<file path="src/rtl/uart_core_cfg.sv">
// Full-duplex UART with configurable frame (data/parity/stop bits) and a shared 16x baud tick.
// Optional internal loopback (tx -> rx) is compiled in when UART_LOOPBACK_EN is defined.
module uart_core_cfg #(
    parameter int CLK_FREQ    = 50_000_000,
    parameter int BAUD_RATE   = 9600,
    parameter int DATA_BITS   = 8,
    parameter int PARITY_MODE = 0,
    parameter int STOP_BITS   = 1
) (
    input  logic                 clk,
    input  logic                 rst,
    input  logic [DATA_BITS-1:0] tx_data,
    input  logic                 tx_valid,
    output logic                 tx_ready,
    output logic                 tx,
    output logic                 tx_busy,
    input  logic                 rx,
    output logic [DATA_BITS-1:0] rx_data,
    output logic                 rx_valid,
    input  logic                 rx_ready,
    output logic                 rx_frame_err,
    output logic                 rx_parity_err,
`ifdef UART_LOOPBACK_EN
    output logic                 rx_overrun,
    input  logic                 loopback
`else
    output logic                 rx_overrun
`endif
);

    localparam int DIV_RAW = CLK_FREQ / (BAUD_RATE * 16);
    localparam int DIV     = (DIV_RAW < 1) ? 1 : DIV_RAW;
    localparam int DIV_W   = (DIV > 1) ? $clog2(DIV) : 1;
    localparam logic [DIV_W-1:0] DIV_LAST  = DIV_W'(DIV - 1);
    localparam logic [3:0]       LAST_DATA = 4'(DATA_BITS - 1);
    localparam logic [3:0]       LAST_STOP = 4'(STOP_BITS - 1);
    localparam bit PAR_EN  = (PARITY_MODE != 0);
    localparam bit PAR_ODD = (PARITY_MODE == 1);

    typedef enum logic [2:0] {
        ST_IDLE,
        ST_START,
        ST_DATA,
        ST_PARITY,
        ST_STOP
    } state_t;

    // Parity bit that makes the frame satisfy the configured odd/even rule.
    function automatic logic parity_of(input logic [DATA_BITS-1:0] d);
        return PAR_ODD ? ~(^d) : (^d);
    endfunction

    logic [DIV_W-1:0] div_cnt;
    logic             tick;

    assign tick = (div_cnt == DIV_LAST);

    always_ff @(posedge clk or posedge rst) begin
        if (rst) begin
            div_cnt <= '0;
        end else if (tick) begin
            div_cnt <= '0;
        end else begin
            div_cnt <= div_cnt + DIV_W'(1);
        end
    end

    state_t               tx_state;
    logic [DATA_BITS-1:0] tx_shift;
    logic                 tx_par;
    logic [3:0]           tx_bit_cnt;
    logic [3:0]           tx_tick_cnt;
    logic                 tx_line;
    logic                 tx_bit_end;

    // Each serial bit lasts 16 ticks; the 4-bit counter wraps at the bit boundary.
    assign tx_bit_end = tick && (tx_tick_cnt == 4'd15);

    always_ff @(posedge clk or posedge rst) begin
        if (rst) begin
            tx_state    <= ST_IDLE;
            tx_shift    <= '0;
            tx_par      <= 1'b0;
            tx_bit_cnt  <= '0;
            tx_tick_cnt <= '0;
            tx_line     <= 1'b1;
            tx_ready    <= 1'b1;
        end else begin
            if (tx_state != ST_IDLE && tick) begin
                tx_tick_cnt <= tx_tick_cnt + 4'd1;
            end
            case (tx_state)
                ST_IDLE: begin
                    if (tx_valid && tx_ready) begin
                        tx_shift    <= tx_data;
                        tx_par      <= parity_of(tx_data);
                        tx_line     <= 1'b0;
                        tx_ready    <= 1'b0;
                        tx_tick_cnt <= '0;
                        tx_bit_cnt  <= '0;
                        tx_state    <= ST_START;
                    end
                end
                ST_START: begin
                    if (tx_bit_end) begin
                        tx_line  <= tx_shift[0];
                        tx_state <= ST_DATA;
                    end
                end
                ST_DATA: begin
                    if (tx_bit_end) begin
                        if (tx_bit_cnt == LAST_DATA) begin
                            tx_bit_cnt <= '0;
                            if (PAR_EN) begin
                                tx_line  <= tx_par;
                                tx_state <= ST_PARITY;
                            end else begin
                                tx_line  <= 1'b1;
                                tx_state <= ST_STOP;
                            end
                        end else begin
                            tx_bit_cnt <= tx_bit_cnt + 4'd1;
                            tx_shift   <= tx_shift >> 1;
                            tx_line    <= tx_shift[1];
                        end
                    end
                end
                ST_PARITY: begin
                    if (tx_bit_end) begin
                        tx_line  <= 1'b1;
                        tx_state <= ST_STOP;
                    end
                end
                ST_STOP: begin
                    if (tx_bit_end) begin
                        if (tx_bit_cnt == LAST_STOP) begin
                            tx_ready <= 1'b1;
                            tx_state <= ST_IDLE;
                        end else begin
                            tx_bit_cnt <= tx_bit_cnt + 4'd1;
                        end
                    end
                end
                default: begin
                    tx_line  <= 1'b1;
                    tx_ready <= 1'b1;
                    tx_state <= ST_IDLE;
                end
            endcase
        end
    end

    assign tx_busy = ~tx_ready;

    logic rx_src;

`ifdef UART_LOOPBACK_EN
    assign tx     = loopback ? 1'b1 : tx_line;
    assign rx_src = loopback ? tx_line : rx;
`else
    assign tx     = tx_line;
    assign rx_src = rx;
`endif

    logic rx_meta;
    logic rx_sync;

    always_ff @(posedge clk or posedge rst) begin
        if (rst) begin
            rx_meta <= 1'b1;
            rx_sync <= 1'b1;
        end else begin
            rx_meta <= rx_src;
            rx_sync <= rx_meta;
        end
    end

    state_t               rx_state;
    logic [DATA_BITS-1:0] rx_shift;
    logic [3:0]           rx_bit_cnt;
    logic [3:0]           rx_tick_cnt;
    logic                 rx_par_err;
    logic                 rx_sample;

    assign rx_sample = tick && (rx_tick_cnt == 4'd15);

    // Samples land mid-bit: tick 7 of the start bit, then every 16 ticks.
    always_ff @(posedge clk or posedge rst) begin
        if (rst) begin
            rx_state      <= ST_IDLE;
            rx_shift      <= '0;
            rx_bit_cnt    <= '0;
            rx_tick_cnt   <= '0;
            rx_par_err    <= 1'b0;
            rx_data       <= '0;
            rx_valid      <= 1'b0;
            rx_frame_err  <= 1'b0;
            rx_parity_err <= 1'b0;
            rx_overrun    <= 1'b0;
        end else begin
            if (rx_valid && rx_ready) begin
                rx_valid <= 1'b0;
            end
            if (rx_state != ST_IDLE && tick) begin
                rx_tick_cnt <= rx_tick_cnt + 4'd1;
            end
            case (rx_state)
                ST_IDLE: begin
                    rx_tick_cnt <= '0;
                    rx_bit_cnt  <= '0;
                    rx_par_err  <= 1'b0;
                    if (!rx_sync) begin
                        rx_state <= ST_START;
                    end
                end
                ST_START: begin
                    if (tick && rx_tick_cnt == 4'd7) begin
                        rx_tick_cnt <= '0;
                        rx_state    <= rx_sync ? ST_IDLE : ST_DATA;
                    end
                end
                ST_DATA: begin
                    if (rx_sample) begin
                        rx_shift <= {rx_sync, rx_shift[DATA_BITS-1:1]};
                        if (rx_bit_cnt == LAST_DATA) begin
                            rx_bit_cnt <= '0;
                            rx_state   <= PAR_EN ? ST_PARITY : ST_STOP;
                        end else begin
                            rx_bit_cnt <= rx_bit_cnt + 4'd1;
                        end
                    end
                end
                ST_PARITY: begin
                    if (rx_sample) begin
                        rx_par_err <= (rx_sync != parity_of(rx_shift));
                        rx_state   <= ST_STOP;
                    end
                end
                ST_STOP: begin
                    // Only the first stop bit is checked so a following start bit can resync.
                    if (rx_sample) begin
                        rx_data       <= rx_shift;
                        rx_frame_err  <= ~rx_sync;
                        rx_parity_err <= rx_par_err;
                        rx_valid      <= 1'b1;
                        if (rx_valid && !rx_ready) begin
                            rx_overrun <= 1'b1;
                        end
                        rx_state <= ST_IDLE;
                    end
                end
                default: begin
                    rx_state <= ST_IDLE;
                end
            endcase
        end
    end

endmodule

</file>
<file path="config.mk">
export PLATFORM = ihp-sg13g2
export DESIGN_NAME = uart_core_cfg
export DESIGN_NICKNAME = d
export VERILOG_FILES = /design/src/rtl/uart_core_cfg.sv
export SDC_FILE = /design/constraint.sdc
export NUM_CORES = 1
export LEC_CHECK = 0
export BUFFER_PORTS_ARGS = -buffer_cell sg13g2_buf_2
export CORE_UTILIZATION = 37
export CTS_CLUSTER_DIAMETER = 40
export DETAILED_ROUTE_END_ITERATION = 6
export HOLD_SLACK_MARGIN = 0.05
export PLACE_DENSITY = 0.68
export SLEW_MARGIN = 0
export SYNTH_ARGS = -nofsm -noshare
export SYNTH_HDL_FRONTEND = slang
export SYNTH_SLANG_ARGS = --single-unit
export TNS_END_PERCENT = 5
</file>
<file path="constraint.sdc">
create_clock -name clk -period 1.4 [get_ports clk]
set_input_delay 0.07 -clock clk [delete_from_list [all_inputs] [get_ports clk]]
set_output_delay 0.07 -clock clk [all_outputs]
set_load 0.1 [all_outputs]
</file>
==> results of run 1 <==
## logic make-up (layout without fill, tap and decap cells)
logic type | after synthesis | count (layout) | share of synthesized area
DFF | 64 | 64 | 0.543
and+or+nand+nor | 110 | 110 | 0.179
buffers and inverters | 27 | 102 | 0.0342
xor gates and xnor gates | 22 | 22 | 0.0553
muxes | 33 | 33 | 0.104
AOI/OAI and AO/OA | 50 | 50 | 0.0845
## layout make-up
cell class | instances | area (sq um)
Clock buffer | 17 | 392
Fill cell | 859 | 8280
Inverter | 13 | 76.2
Multi-Input combinational cell | 215 | 2440
Sequential cell | 64 | 3140
Timing Repair Buffer | 72 | 708
## critical path, cell delays in order (launching register included)
cell             delay (ns)
sg13g2_dfrbpq_1        0.22
sg13g2_or2_1           0.14
sg13g2_nor4_2          0.14
sg13g2_buf_2           0.14
sg13g2_buf_1           0.14
sg13g2_nand4_1         0.15
sg13g2_mux2_1          0.15
sg13g2_a21o_1          0.11
## flip-flops by register name (all words and copies together) (netlist names), 3 cells and up
signal	cells
tx_state	3
rx_data	8
div_cnt	9
rx_state	3
tx_tick_cnt	4
rx_tick_cnt	4
rx_bit_cnt	4
tx_shift	8
rx_shift	8
tx_bit_cnt	4
## synthesized netlist by cell type, types with 5 or more instances
library cell     count  area [sq um]
sg13g2_nand2_1      12          87.1
sg13g2_a21o_1        5          63.5
sg13g2_a21oi_1      15           136
sg13g2_nand2b_1      8          72.6
sg13g2_xor2_1       10           145
sg13g2_nand4_1      14           152
sg13g2_xnor2_1      12           174
sg13g2_o21ai_1      25           227
sg13g2_inv_1        13          70.8
sg13g2_and3_1        6          76.2
sg13g2_and2_1        9          81.6
sg13g2_nand3_1      22           200
sg13g2_buf_1         8          58.1
sg13g2_dfrbpq_1     64          3140
sg13g2_nor2_1       21           152
sg13g2_mux2_1       33           599
sg13g2_buf_2         5          45.4
## per-layer routing
metal	up-vias	part of all wire	GRT usage
Metal5	-	0	0
Metal4	0	0.0095	0
Metal3	19	0.42	0.0772
Metal2	1069	0.57	0.129
Metal1	1277	-	-
## power breakdown
| group | internal, uW | total (uW) | switching, uW |
|---|---|---|---|
| combinational | 43.8 | 88.3 | 44.4 |
| clock | 859 | 1350 | 494 |
| sequential | 2420 | 2430 | 5.20 |
| total | 3320 | 3870 | 544 |
## stage by stage
| step | setup WS [ns] | hold slack, ns |
|---|---|---|
| after floorplan | 0.00122 | 0.121 |
| after global placement | 0.150 | 0.183 |
| after detailed placement | 0.0777 | 0.181 |
| after CTS | 0.0722 | 0.0822 |
| after global routing | 0.0355 | 0.0885 |
| final | 0.113 | 0.104 |
## worst paths after layout
| path | endpoint | slack, ns | depth (start not counted) | startpoint |
|---|---|---|---|---|
| max | rx_bit_cnt[1] | 0.11 | 7 | div_cnt[0] |
| min | tx_shift[3] | 0.10 | 2 | rst |
| max reg2reg | rx_bit_cnt[1] | 0.11 | 7 | div_cnt[0] |
| min reg2reg | rx_sync | 0.20 | 0 | rx_meta |
| max in group asynchronous | div_cnt[1] | 0.86 | 4 | rst |
| min in group clk | rx_sync | 0.20 | 0 | rx_meta |
## repair_timing
action	CTS	global route
endpoints found under the hold margin	12	0
endpoints found under the setup margin	0	4
gates resized for setup	0	2
setup buffers	0	0
hold buffers	11	0
==> results.rst, run 1 <==
.. list-table::
   :header-rows: 1

   * - Metric
     - Value
   * - Run status
     - finished with violations
   * - Violations in the final reports
     - max-fanout violations
   * - Achievable frequency
     - 777 MHz
   * - Dominant register cell in the synthesized netlist
     - sg13g2_dfrbpq_1
   * - Length of routed Metal4 wiring
     - 86 microns
   * - Grt ovf
     - 0
   * - Cell Area, Synth
     - 5780 sq um
   * - YS warnings
     - 1
   * - Placement Cell Area
     - 6180 sq um
   * - Worst-path fanout max
     - 6
   * - Total negative slack for setup checks
     - 0 ns
   * - DR WL Metal3
     - 3.77 mm
   * - Port bufs
     - 27
   * - Area inside the core boundary
     - 15000 sq um
   * - Clock buffers created by TritonCTS
     - 17
   * - Minimum clock period
     - 1.29 ns
   * - Via/cell ratio
     - 6.21
   * - Leakage Power
     - 0.563 uW
   * - Number of antenna violations at the first check in global routing
     - 0
   * - Slew margin rel.
     - 0.905
   * - Tap Cells
     - 0
   * - # Max-Cap Violations
     - 0
   * - Total inserted antenna cells
     - 0
   * - CP Capture Type
     - flop
   * - Effective utilization at floorplan
     - 0.384
   * - Transition at the pin with the smallest max-transition slack
     - 0.237 ns
   * - Setup skew after layout
     - 0.00805 ns
   * - DR WL/cell
     - 23.7 microns
   * - Post-detailed-route count of antenna-violating nets
     - 0
   * - Critical Path RT
     - 1.62 ns
   * - Wire length reported by the detailed router
     - 9.04 mm
   * - Nets
     - 396
   * - Die Ht
     - 160 microns
   * - Final non-filler cell total
     - 381
   * - Die X-Extent
     - 160 microns
   * - Growth of design area from synthesis to finish
     - 16.9%
   * - Final Hold Vio Count
     - 0
   * - Post-detailed-placement half-perimeter wirelength
     - 6.57 mm
   * - Post-synthesis net count
     - 319
   * - Fin area
     - 6750 sq um
   * - Remaining routing DRC violations
     - 0
   * - Number of max-fanout violations in the final report
     - 1
   * - Startpoint type of the worst setup path
     - flop
   * - First-pass GRT wire length
     - 14.7 mm
   * - Global-route total usage across every layer
     - 0.0499
   * - Synthesized area per cell
     - 18.9 sq um
   * - CTS H-tree lvls
     - 4
   * - Initial detailed-routing violation count
     - 104
   * - Worst hold path type
     - input port to async pin
   * - Clk Tree Root Cell
     - sg13g2_buf_4
   * - Number of storage elements in the synthesis netlist
     - 64
   * - Share of the core filled with cells in the final layout
     - 0.449
   * - Full die area
     - 25600 sq um
   * - Number of buffers on the longest clock path
     - 2
   * - Via count of the first global-routing pass
     - 2457
   * - Vias post-DR
     - 2365
   * - Critical path data arrival time
     - 1.51 ns
   * - Number of primary I/O pins
     - 28
   * - TritonCTS clock tree
     - done
   * - Final count of negative-setup-slack endpoints
     - 0
   * - Top library cells by usage in the layout, fill and taps aside
     - 64 x sg13g2_dfrbpq_1, 34 x sg13g2_buf_2, 33 x sg13g2_mux2_1
   * - Number of core rows
     - 32
   * - Maximum number of pins on one net before global-route repair
     - 17
   * - First drt pass iteration count
     - 4
   * - Post-placement cell count
     - 353
   * - Placer congestion estimate
     - 0.472
   * - Clock Pin Slew Worst Setup and Hold Paths
     - 0.03 ns
   * - Clock sink count
     - 64
   * - Start-to-end type of the worst setup path
     - flop to flop
   * - Setup repair after global routing missed its margin
     - false
   * - Most common cell after layout, fill and taps aside
     - sg13g2_dfrbpq_1
   * - Wire length on Metal2
     - 5.19 mm
   * - Share of the cycle needed by the critical path after routing
     - 0.920
   * - Final slew viol count
     - 0
   * - Power density normalized to cell area
     - 573 nW/um^2
   * - Worst vdd ir
     - 4.09 mV
   * - Overall power
     - 3870 uW
   * - Share of final-layout standard cells stronger than drive strength 1
     - 0.150
   * - Clock insertion delay at the later pin of the skew report
     - 0.33 ns
   * - Count of mapped cells out of synthesis
     - 306
   * - Sequential-to-total area share from yosys stat
     - 0.543
   * - Post-synth cell types
     - 30
(Power assumes the default switching activity.)
==> run 2, diff against run 1 <==
- ABC_AREA: default -> 0
- RECOVER_POWER: default -> 50
==> run 2 against run 1 <==
The flow still finishes with violations (max-fanout violations); sequential cell count is the same; via count grew 0.21%; global-route usage did not move; final cell count stayed put; clock-buffer cell count is the same; total power fell by 0.15%; clock skew about the same; register-to-register slack hardly changed; hold slack lost 0.0038 ns; sequential share of layout area increased by 0.13 points; critical path depth unchanged; clock power about the same; critical path type unchanged.
==> results.rst, run 2 (synthesis results as in run 1) <==
.. list-table::
   :header-rows: 1

   * - Metric
     - Value
   * - Share of the cycle needed by the critical path after routing
     - 0.920 (about the same)
   * - Clock sink count
     - 64 (unchanged)
   * - Cell-by-cell listing of the critical path
     - or2_1, nor4_2, buf_2, buf_1, nand4_1, mux2_1, a21o_1
   * - Vias post-DR
     - 2370 (+0.21%)
   * - Growth of design area from synthesis to finish
     - 16.6%
   * - Clock Pin Slew Worst Setup and Hold Paths
     - 0.03 ns (about the same)
   * - Wire length on Metal2
     - 5.12 mm (-1.3%)
   * - Placement Cell Area
     - 6180 sq um (unchanged)
   * - First drt pass iteration count
     - 4 (unchanged)
   * - Die Ht
     - 160 microns (unchanged)
   * - Leakage Power
     - 0.564 uW (about the same)
   * - CP delay by family, top
     - simple AND/OR/NAND/NOR gates
   * - Post-detailed-route count of antenna-violating nets
     - 0 (unchanged)
   * - Critical Path RT
     - 1.62 ns (about the same)
   * - Critical path data arrival time
     - 1.50 ns (about the same)
   * - Area inside the core boundary
     - 15000 sq um (unchanged)
   * - Tap Cells
     - 0 (unchanged)
   * - DR WL Metal3
     - 3.74 mm (-0.77%)
   * - Fin area
     - 6740 sq um (-0.27%)
   * - Worst-path fanout max
     - 6 (unchanged)
   * - Total negative slack for setup checks
     - 0 ns (unchanged)
   * - Setup repair after global routing missed its margin
     - false
   * - Highest routed layer
     - Metal4
   * - TritonCTS clock tree
     - done
   * - Wire length reported by the detailed router
     - 8.98 mm (-0.65%)
   * - Area occupied by multi-input gates
     - 2440 sq um (unchanged)
   * - Maximum number of pins on one net before global-route repair
     - 17 (unchanged)
   * - Initial detailed-routing violation count
     - 110 (+5.8%)
   * - Global-route total usage across every layer
     - 0.0499 (unchanged)
   * - Achievable frequency
     - 776 MHz (about the same)
   * - Clock buffers created by TritonCTS
     - 17 (unchanged)
   * - Effective utilization at floorplan
     - 0.384 (unchanged)
   * - Placer congestion estimate
     - 0.472 (unchanged)
   * - Postcts setup bufs
     - 0 (unchanged)
   * - WP buf/inv
     - 2 (unchanged)
   * - Die X-Extent
     - 160 microns (unchanged)
   * - Max FFs per register
     - 9 (unchanged)
   * - Total inserted antenna cells
     - 0 (unchanged)
   * - Final Hold Vio Count
     - 0 (unchanged)
   * - Number of max-fanout violations in the final report
     - 1 (unchanged)
   * - Grt ovf
     - 0 (unchanged)
   * - Violations in the final reports
     - max-fanout violations
   * - Remaining routing DRC violations
     - 0 (unchanged)
   * - Port bufs
     - 27 (unchanged)
   * - Startpoint type of the worst setup path
     - flop
   * - Most common cell after layout, fill and taps aside
     - sg13g2_dfrbpq_1
   * - Area occupied by registers
     - 3140 sq um (unchanged)
   * - Worst vdd ir
     - 6.41 mV (+57%)
   * - Setup skew after layout
     - 0.00757 ns (-0.000484 ns)
   * - Slew margin rel.
     - 0.834 (-0.0714)
   * - Number of antenna violations at the first check in global routing
     - 0 (unchanged)
   * - Final count of negative-setup-slack endpoints
     - 0 (unchanged)
   * - Run status
     - finished with violations
   * - Full die area
     - 25600 sq um (unchanged)
   * - Worst hold path type
     - input port to async pin
   * - Top library cells by usage in the layout, fill and taps aside
     - 64 x sg13g2_dfrbpq_1, 33 x sg13g2_mux2_1, 32 x sg13g2_buf_1
   * - First-pass GRT wire length
     - 14.7 mm (unchanged)
   * - Nets
     - 396 (unchanged)
   * - DR WL/cell
     - 23.6 microns (-0.65%)
   * - Worst-path cell with the longest stage delay
     - sg13g2_dfrbpq_1
   * - Via/cell ratio
     - 6.22 (+0.21%)
   * - Final slew viol count
     - 0 (unchanged)
   * - Clk Tree Root Cell
     - sg13g2_buf_4
   * - Number of buffers on the longest clock path
     - 2 (unchanged)
   * - Post-detailed-placement half-perimeter wirelength
     - 6.57 mm (unchanged)
   * - Fillers
     - 863 (+0.47%)
   * - Power density normalized to cell area
     - 573 nW/um^2 (+0.12%)
   * - Number of core rows
     - 32 (unchanged)
   * - Start-to-end type of the worst setup path
     - flop to flop
   * - Via count of the first global-routing pass
     - 2457 (unchanged)
   * - Number of primary I/O pins
     - 28 (unchanged)
   * - Clock insertion delay at the later pin of the skew report
     - 0.33 ns (about the same)
   * - Minimum clock period
     - 1.29 ns (+0.00124 ns)
   * - Largest stage delay on the critical path
     - 0.22 ns (about the same)
   * - Largest Register
     - div_cnt
   * - Transition at the pin with the smallest max-transition slack
     - 0.416 ns (+0.179 ns)
   * - Share of final-layout standard cells stronger than drive strength 1
     - 0.131 (-0.0184)
   * - CTS H-tree lvls
     - 4 (unchanged)
   * - # Max-Cap Violations
     - 0 (unchanged)
   * - CP Capture Type
     - flop
   * - Length of routed Metal4 wiring
     - 124 microns (+44%)
## run 2: report_power, final
part	internal (uW)	switching (uW)
Combinational	41.3	44.0
Clock	858	492
Sequential	2420	5.15
Total	3320	541
## run 2: per-layer routing
metal | GRT usage | up-vias
Metal1 | - | 1277
Metal2 | 0.129 | 1068
Metal5 | 0 | -
Metal3 | 0.0772 | 25
Metal4 | 0 | 0
## run 2: stage by stage
step	hold WS [ns]	cells	setup slack, ns	total power, uW	util
floorplan	0.121	306	0.00122	2490	-
global placement	0.183	353	0.150	2520	0.411
detailed placement	0.181	353	0.0777	2520	0.411
CTS	0.0822	381	0.0722	3900	0.449
global route	0.0794	381	0.0355	3980	0.448
finish	0.100	381	0.111	3860	0.448
## run 2: timing repair
| item | in CTS | in global routing |
|---|---|---|
| gates resized for setup | 0 | 2 |
| setup endpoints to repair | 0 | 4 |
| endpoints found under the hold margin | 12 | 0 |
| hold buffers | 11 | 0 |
## run 2: layout make-up
type / instances / area share
multi-input combinational: 215 / 0.363
sequential: 64 / 0.466
clock buffer: 17 / 0.0582
inverter: 13 / 0.0113
timing repair buffer: 72 / 0.102
## run 2: path summary, 6_finish.rpt
kind	depth (start not counted)	end	slack, ns	start
worst min register to register	0	rx_sync	0.20	rx_meta
worst min-delay path	2	tx_shift[3]	0.1	rst
min in group clk	0	rx_sync	0.20	rx_meta
max in group asynchronous	4	rx_state[1]	0.75	rst
worst max-delay path	7	rx_bit_cnt[1]	0.11	div_cnt[0]
worst max register to register	7	rx_bit_cnt[1]	0.11	div_cnt[0]
==> run 3, diff against run 2 <==
- REMOVE_ABC_BUFFERS: default -> 1
==> run 3 against run 2 <==
The flow still finishes with violations (max-fanout violations); sequential cell count unchanged; utilization about the same; largest cell class unchanged; register-to-register slack about the same.
==> results.rst, run 3 (synthesis results as in run 1) <==
.. list-table::
   :header-rows: 1

   * - Metric
     - Value
   * - Violations in the final reports
     - max-fanout violations
   * - # Max-Cap Violations
     - 0 (unchanged)
   * - Vias post-DR
     - 2403 (+1.4%)
   * - Internal portion of total power
     - 3320 uW (about the same)
   * - Wire length on Metal2
     - 4.57 mm (-11%)
   * - Setup repair after global routing missed its margin
     - false
   * - Clock Pin Slew Worst Setup and Hold Paths
     - 0.03 ns (about the same)
   * - Start-to-end type of the worst setup path
     - flop to flop
   * - Final non-filler cell total
     - 382 (+0.26%)
   * - Share of final-layout standard cells stronger than drive strength 1
     - 0.110 (-0.0213)
   * - Clock buffers created by TritonCTS
     - 17 (unchanged)
   * - Final hold slack
     - 0.196 ns (+0.0962 ns)
   * - Tap Cells
     - 0 (unchanged)
   * - Switching share of power
     - 0.135 (-0.00536)
   * - Via/cell ratio
     - 6.29 (+1.1%)
   * - Number of buffers on the longest clock path
     - 2 (unchanged)
   * - Wire length reported by the detailed router
     - 8.71 mm (-3.0%)
   * - Total inserted antenna cells
     - 0 (unchanged)
   * - Initial detailed-routing violation count
     - 206 (+87%)
   * - Critical path data arrival time
     - 1.51 ns (about the same)
   * - First-pass GRT wire length
     - 14.5 mm (-1.4%)
   * - Worst vdd ir
     - 8.16 mV (+27%)
   * - Leakage Power
     - 0.559 uW (-0.84%)
   * - TritonCTS clock tree
     - done
   * - Post-placement cell count
     - 353 (unchanged)
   * - Number of core rows
     - 32 (unchanged)
   * - Die Ht
     - 160 microns (unchanged)
   * - Final count of negative-setup-slack endpoints
     - 0 (unchanged)
   * - Fillers
     - 884 (+2.4%)
   * - Effective utilization at floorplan
     - 0.384 (unchanged)
   * - Clock insertion delay at the later pin of the skew report
     - 0.33 ns (about the same)
   * - Clock sink count
     - 64 (unchanged)
   * - Placer congestion estimate
     - 0.475 (+0.61%)
   * - Area occupied by multi-input gates
     - 2440 sq um (unchanged)
   * - Post-detailed-route count of antenna-violating nets
     - 0 (unchanged)
   * - Max FFs per register
     - 9 (unchanged)
   * - Number of primary I/O pins
     - 28 (unchanged)
   * - CTS H-tree lvls
     - 4 (unchanged)
   * - Startpoint type of the worst setup path
     - flop
   * - Worst R2R End
     - rx_shift[2]
   * - Achievable frequency
     - 768 MHz (-1.1%)
   * - Growth of design area from synthesis to finish
     - 16.7% (about the same)
   * - DR WL Metal3
     - 3.72 mm (-0.56%)
   * - Largest Register
     - div_cnt
   * - Worst-path fanout max
     - 8 (+2)
   * - Area inside the core boundary
     - 15000 sq um (unchanged)
   * - Most common cell after layout, fill and taps aside
     - sg13g2_dfrbpq_1
   * - Full die area
     - 25600 sq um (unchanged)
   * - Number of max-fanout violations in the final report
     - 1 (unchanged)
   * - Worst hold path depth
     - 0
   * - Critical Path RT
     - 1.61 ns (about the same)
   * - Hold path start
     - rx_meta
   * - Share of the cycle needed by the critical path after routing
     - 0.930 (+0.00977)
   * - Via count of the first global-routing pass
     - 2439 (-0.73%)
   * - Final Hold Vio Count
     - 0 (unchanged)
   * - R2R depth
     - 6 (-1)
   * - Post-detailed-placement half-perimeter wirelength
     - 6.64 mm (+1.0%)
   * - Global-route total usage across every layer
     - 0.0491 (-0.000809)
   * - Share of total power in the clock network
     - 0.346 (-0.004)
   * - Worst hold path type
     - flop to flop
   * - Power density normalized to cell area
     - 570 nW/um^2 (-0.61%)
   * - Setup skew after layout
     - 0.00629 ns (-0.00128 ns)
   * - Top library cells by usage in the layout, fill and taps aside
     - 64 x sg13g2_dfrbpq_1, 39 x sg13g2_buf_1, 33 x sg13g2_mux2_1
   * - First drt pass iteration count
     - 4 (unchanged)
   * - Nets
     - 397 (+0.25%)
   * - Slew margin rel.
     - 0.832 (-0.00217)
   * - Destination of the worst hold path
     - rx_sync
   * - Net Sw Power
     - 517 uW (-4.4%)
   * - DR WL/cell
     - 22.8 microns (-3.3%)
   * - Die X-Extent
     - 160 microns (unchanged)
   * - Grt ovf
     - 0 (unchanged)
   * - Maximum number of pins on one net before global-route repair
     - 17 (unchanged)
   * - R2R Path Start
     - div_cnt[1]
   * - Slack of the worst reg-to-reg path
     - 0.1 ns (about the same)
   * - Minimum clock period
     - 1.30 ns (+0.0137 ns)
   * - Combinational share of power
     - 0.023 (about the same)
   * - Area occupied by registers
     - 3140 sq um (unchanged)
   * - Transition at the pin with the smallest max-transition slack
     - 0.421 ns (+0.00545 ns)
   * - CP Capture Type
     - flop
   * - Sequential share of power
     - 0.631 (+0.003)
   * - Length of routed Metal4 wiring
     - 417 microns (+240%)
   * - Postcts setup bufs
     - 0 (unchanged)
   * - Clk Tree Root Cell
     - sg13g2_buf_4
   * - Final slew viol count
     - 0 (unchanged)
   * - Remaining routing DRC violations
     - 0 (unchanged)
   * - Run status
     - finished with violations
   * - Number of antenna violations at the first check in global routing
     - 0 (unchanged)
   * - Port bufs
     - 27 (unchanged)
   * - Overall power
     - 3840 uW (-0.56%)
[run 3: per-layer routing]
layer,up-vias,share of wire,track usage
Metal4,2,0.048,0
Metal3,66,0.43,0.0760
Metal1,1282,-,-
Metal5,-,0.00092,0
Metal2,1053,0.52,0.127
[run 3: layout make-up]
| cell class | instances | share of cell area |
|---|---|---|
| sequential | 64 | 0.465 |
| multi-input combinational | 215 | 0.362 |
| timing repair buffer | 73 | 0.104 |
| clock buffer | 17 | 0.0582 |
| inverter | 13 | 0.0105 |
[run 3: worst max-delay path by stage]
stage                           from             to  slack (ns)
after floorplan           div_cnt[0]    rx_shift[0]       -0.43
after global placement    div_cnt[1]  tx_bit_cnt[3]        0.14
after detailed placement  div_cnt[1]    tx_shift[3]         0.1
after CTS                 div_cnt[1]    tx_shift[5]         0.1
after global routing      div_cnt[2]  tx_bit_cnt[2]        0.01
final                     div_cnt[1]    rx_shift[2]         0.1
[run 3: worst max-delay path, cell delays in order, from the launching register on]
cell and delay (ns):
sg13g2_dfrbpq_1 0.21, sg13g2_or2_1 0.13, sg13g2_nor4_2 0.17, sg13g2_buf_2 0.17, sg13g2_nand4_1 0.20, sg13g2_buf_4 0.17, sg13g2_mux2_1 0.14
[run 3: power by group through the flow]
stage	Sequential (uW)	Clock, uW	Combinational [uW]
floorplan	2450	0	34.4
finish	2420	1330	86.6
detailed placement	2450	0	68.7
global route	2420	1440	95.0
global placement	2450	0	68.3
CTS	2420	1370	89.7
[run 3: repair_timing]
action | in CTS | in global routing
setup endpoints to repair | 0 | 2
endpoints found under the hold margin | 15 | 0
hold buffers | 12 | 0
gates resized for setup | 0 | 1
[run 3: stage by stage]
stage / instance area, sq um / util / setup WS (ns) / TNS [ns]
2_1_floorplan: 5650 / - / -0.435 / -9.81
3_3_place_gp: 6180 / 0.411 / 0.136 / 0
6_report: 6740 / 0.448 / 0.0977 / 0
3_5_place_dp: 6180 / 0.411 / 0.0987 / 0
5_1_grt: 6740 / 0.448 / 0.0103 / 0
4_1_cts: 6770 / 0.450 / 0.0988 / 0
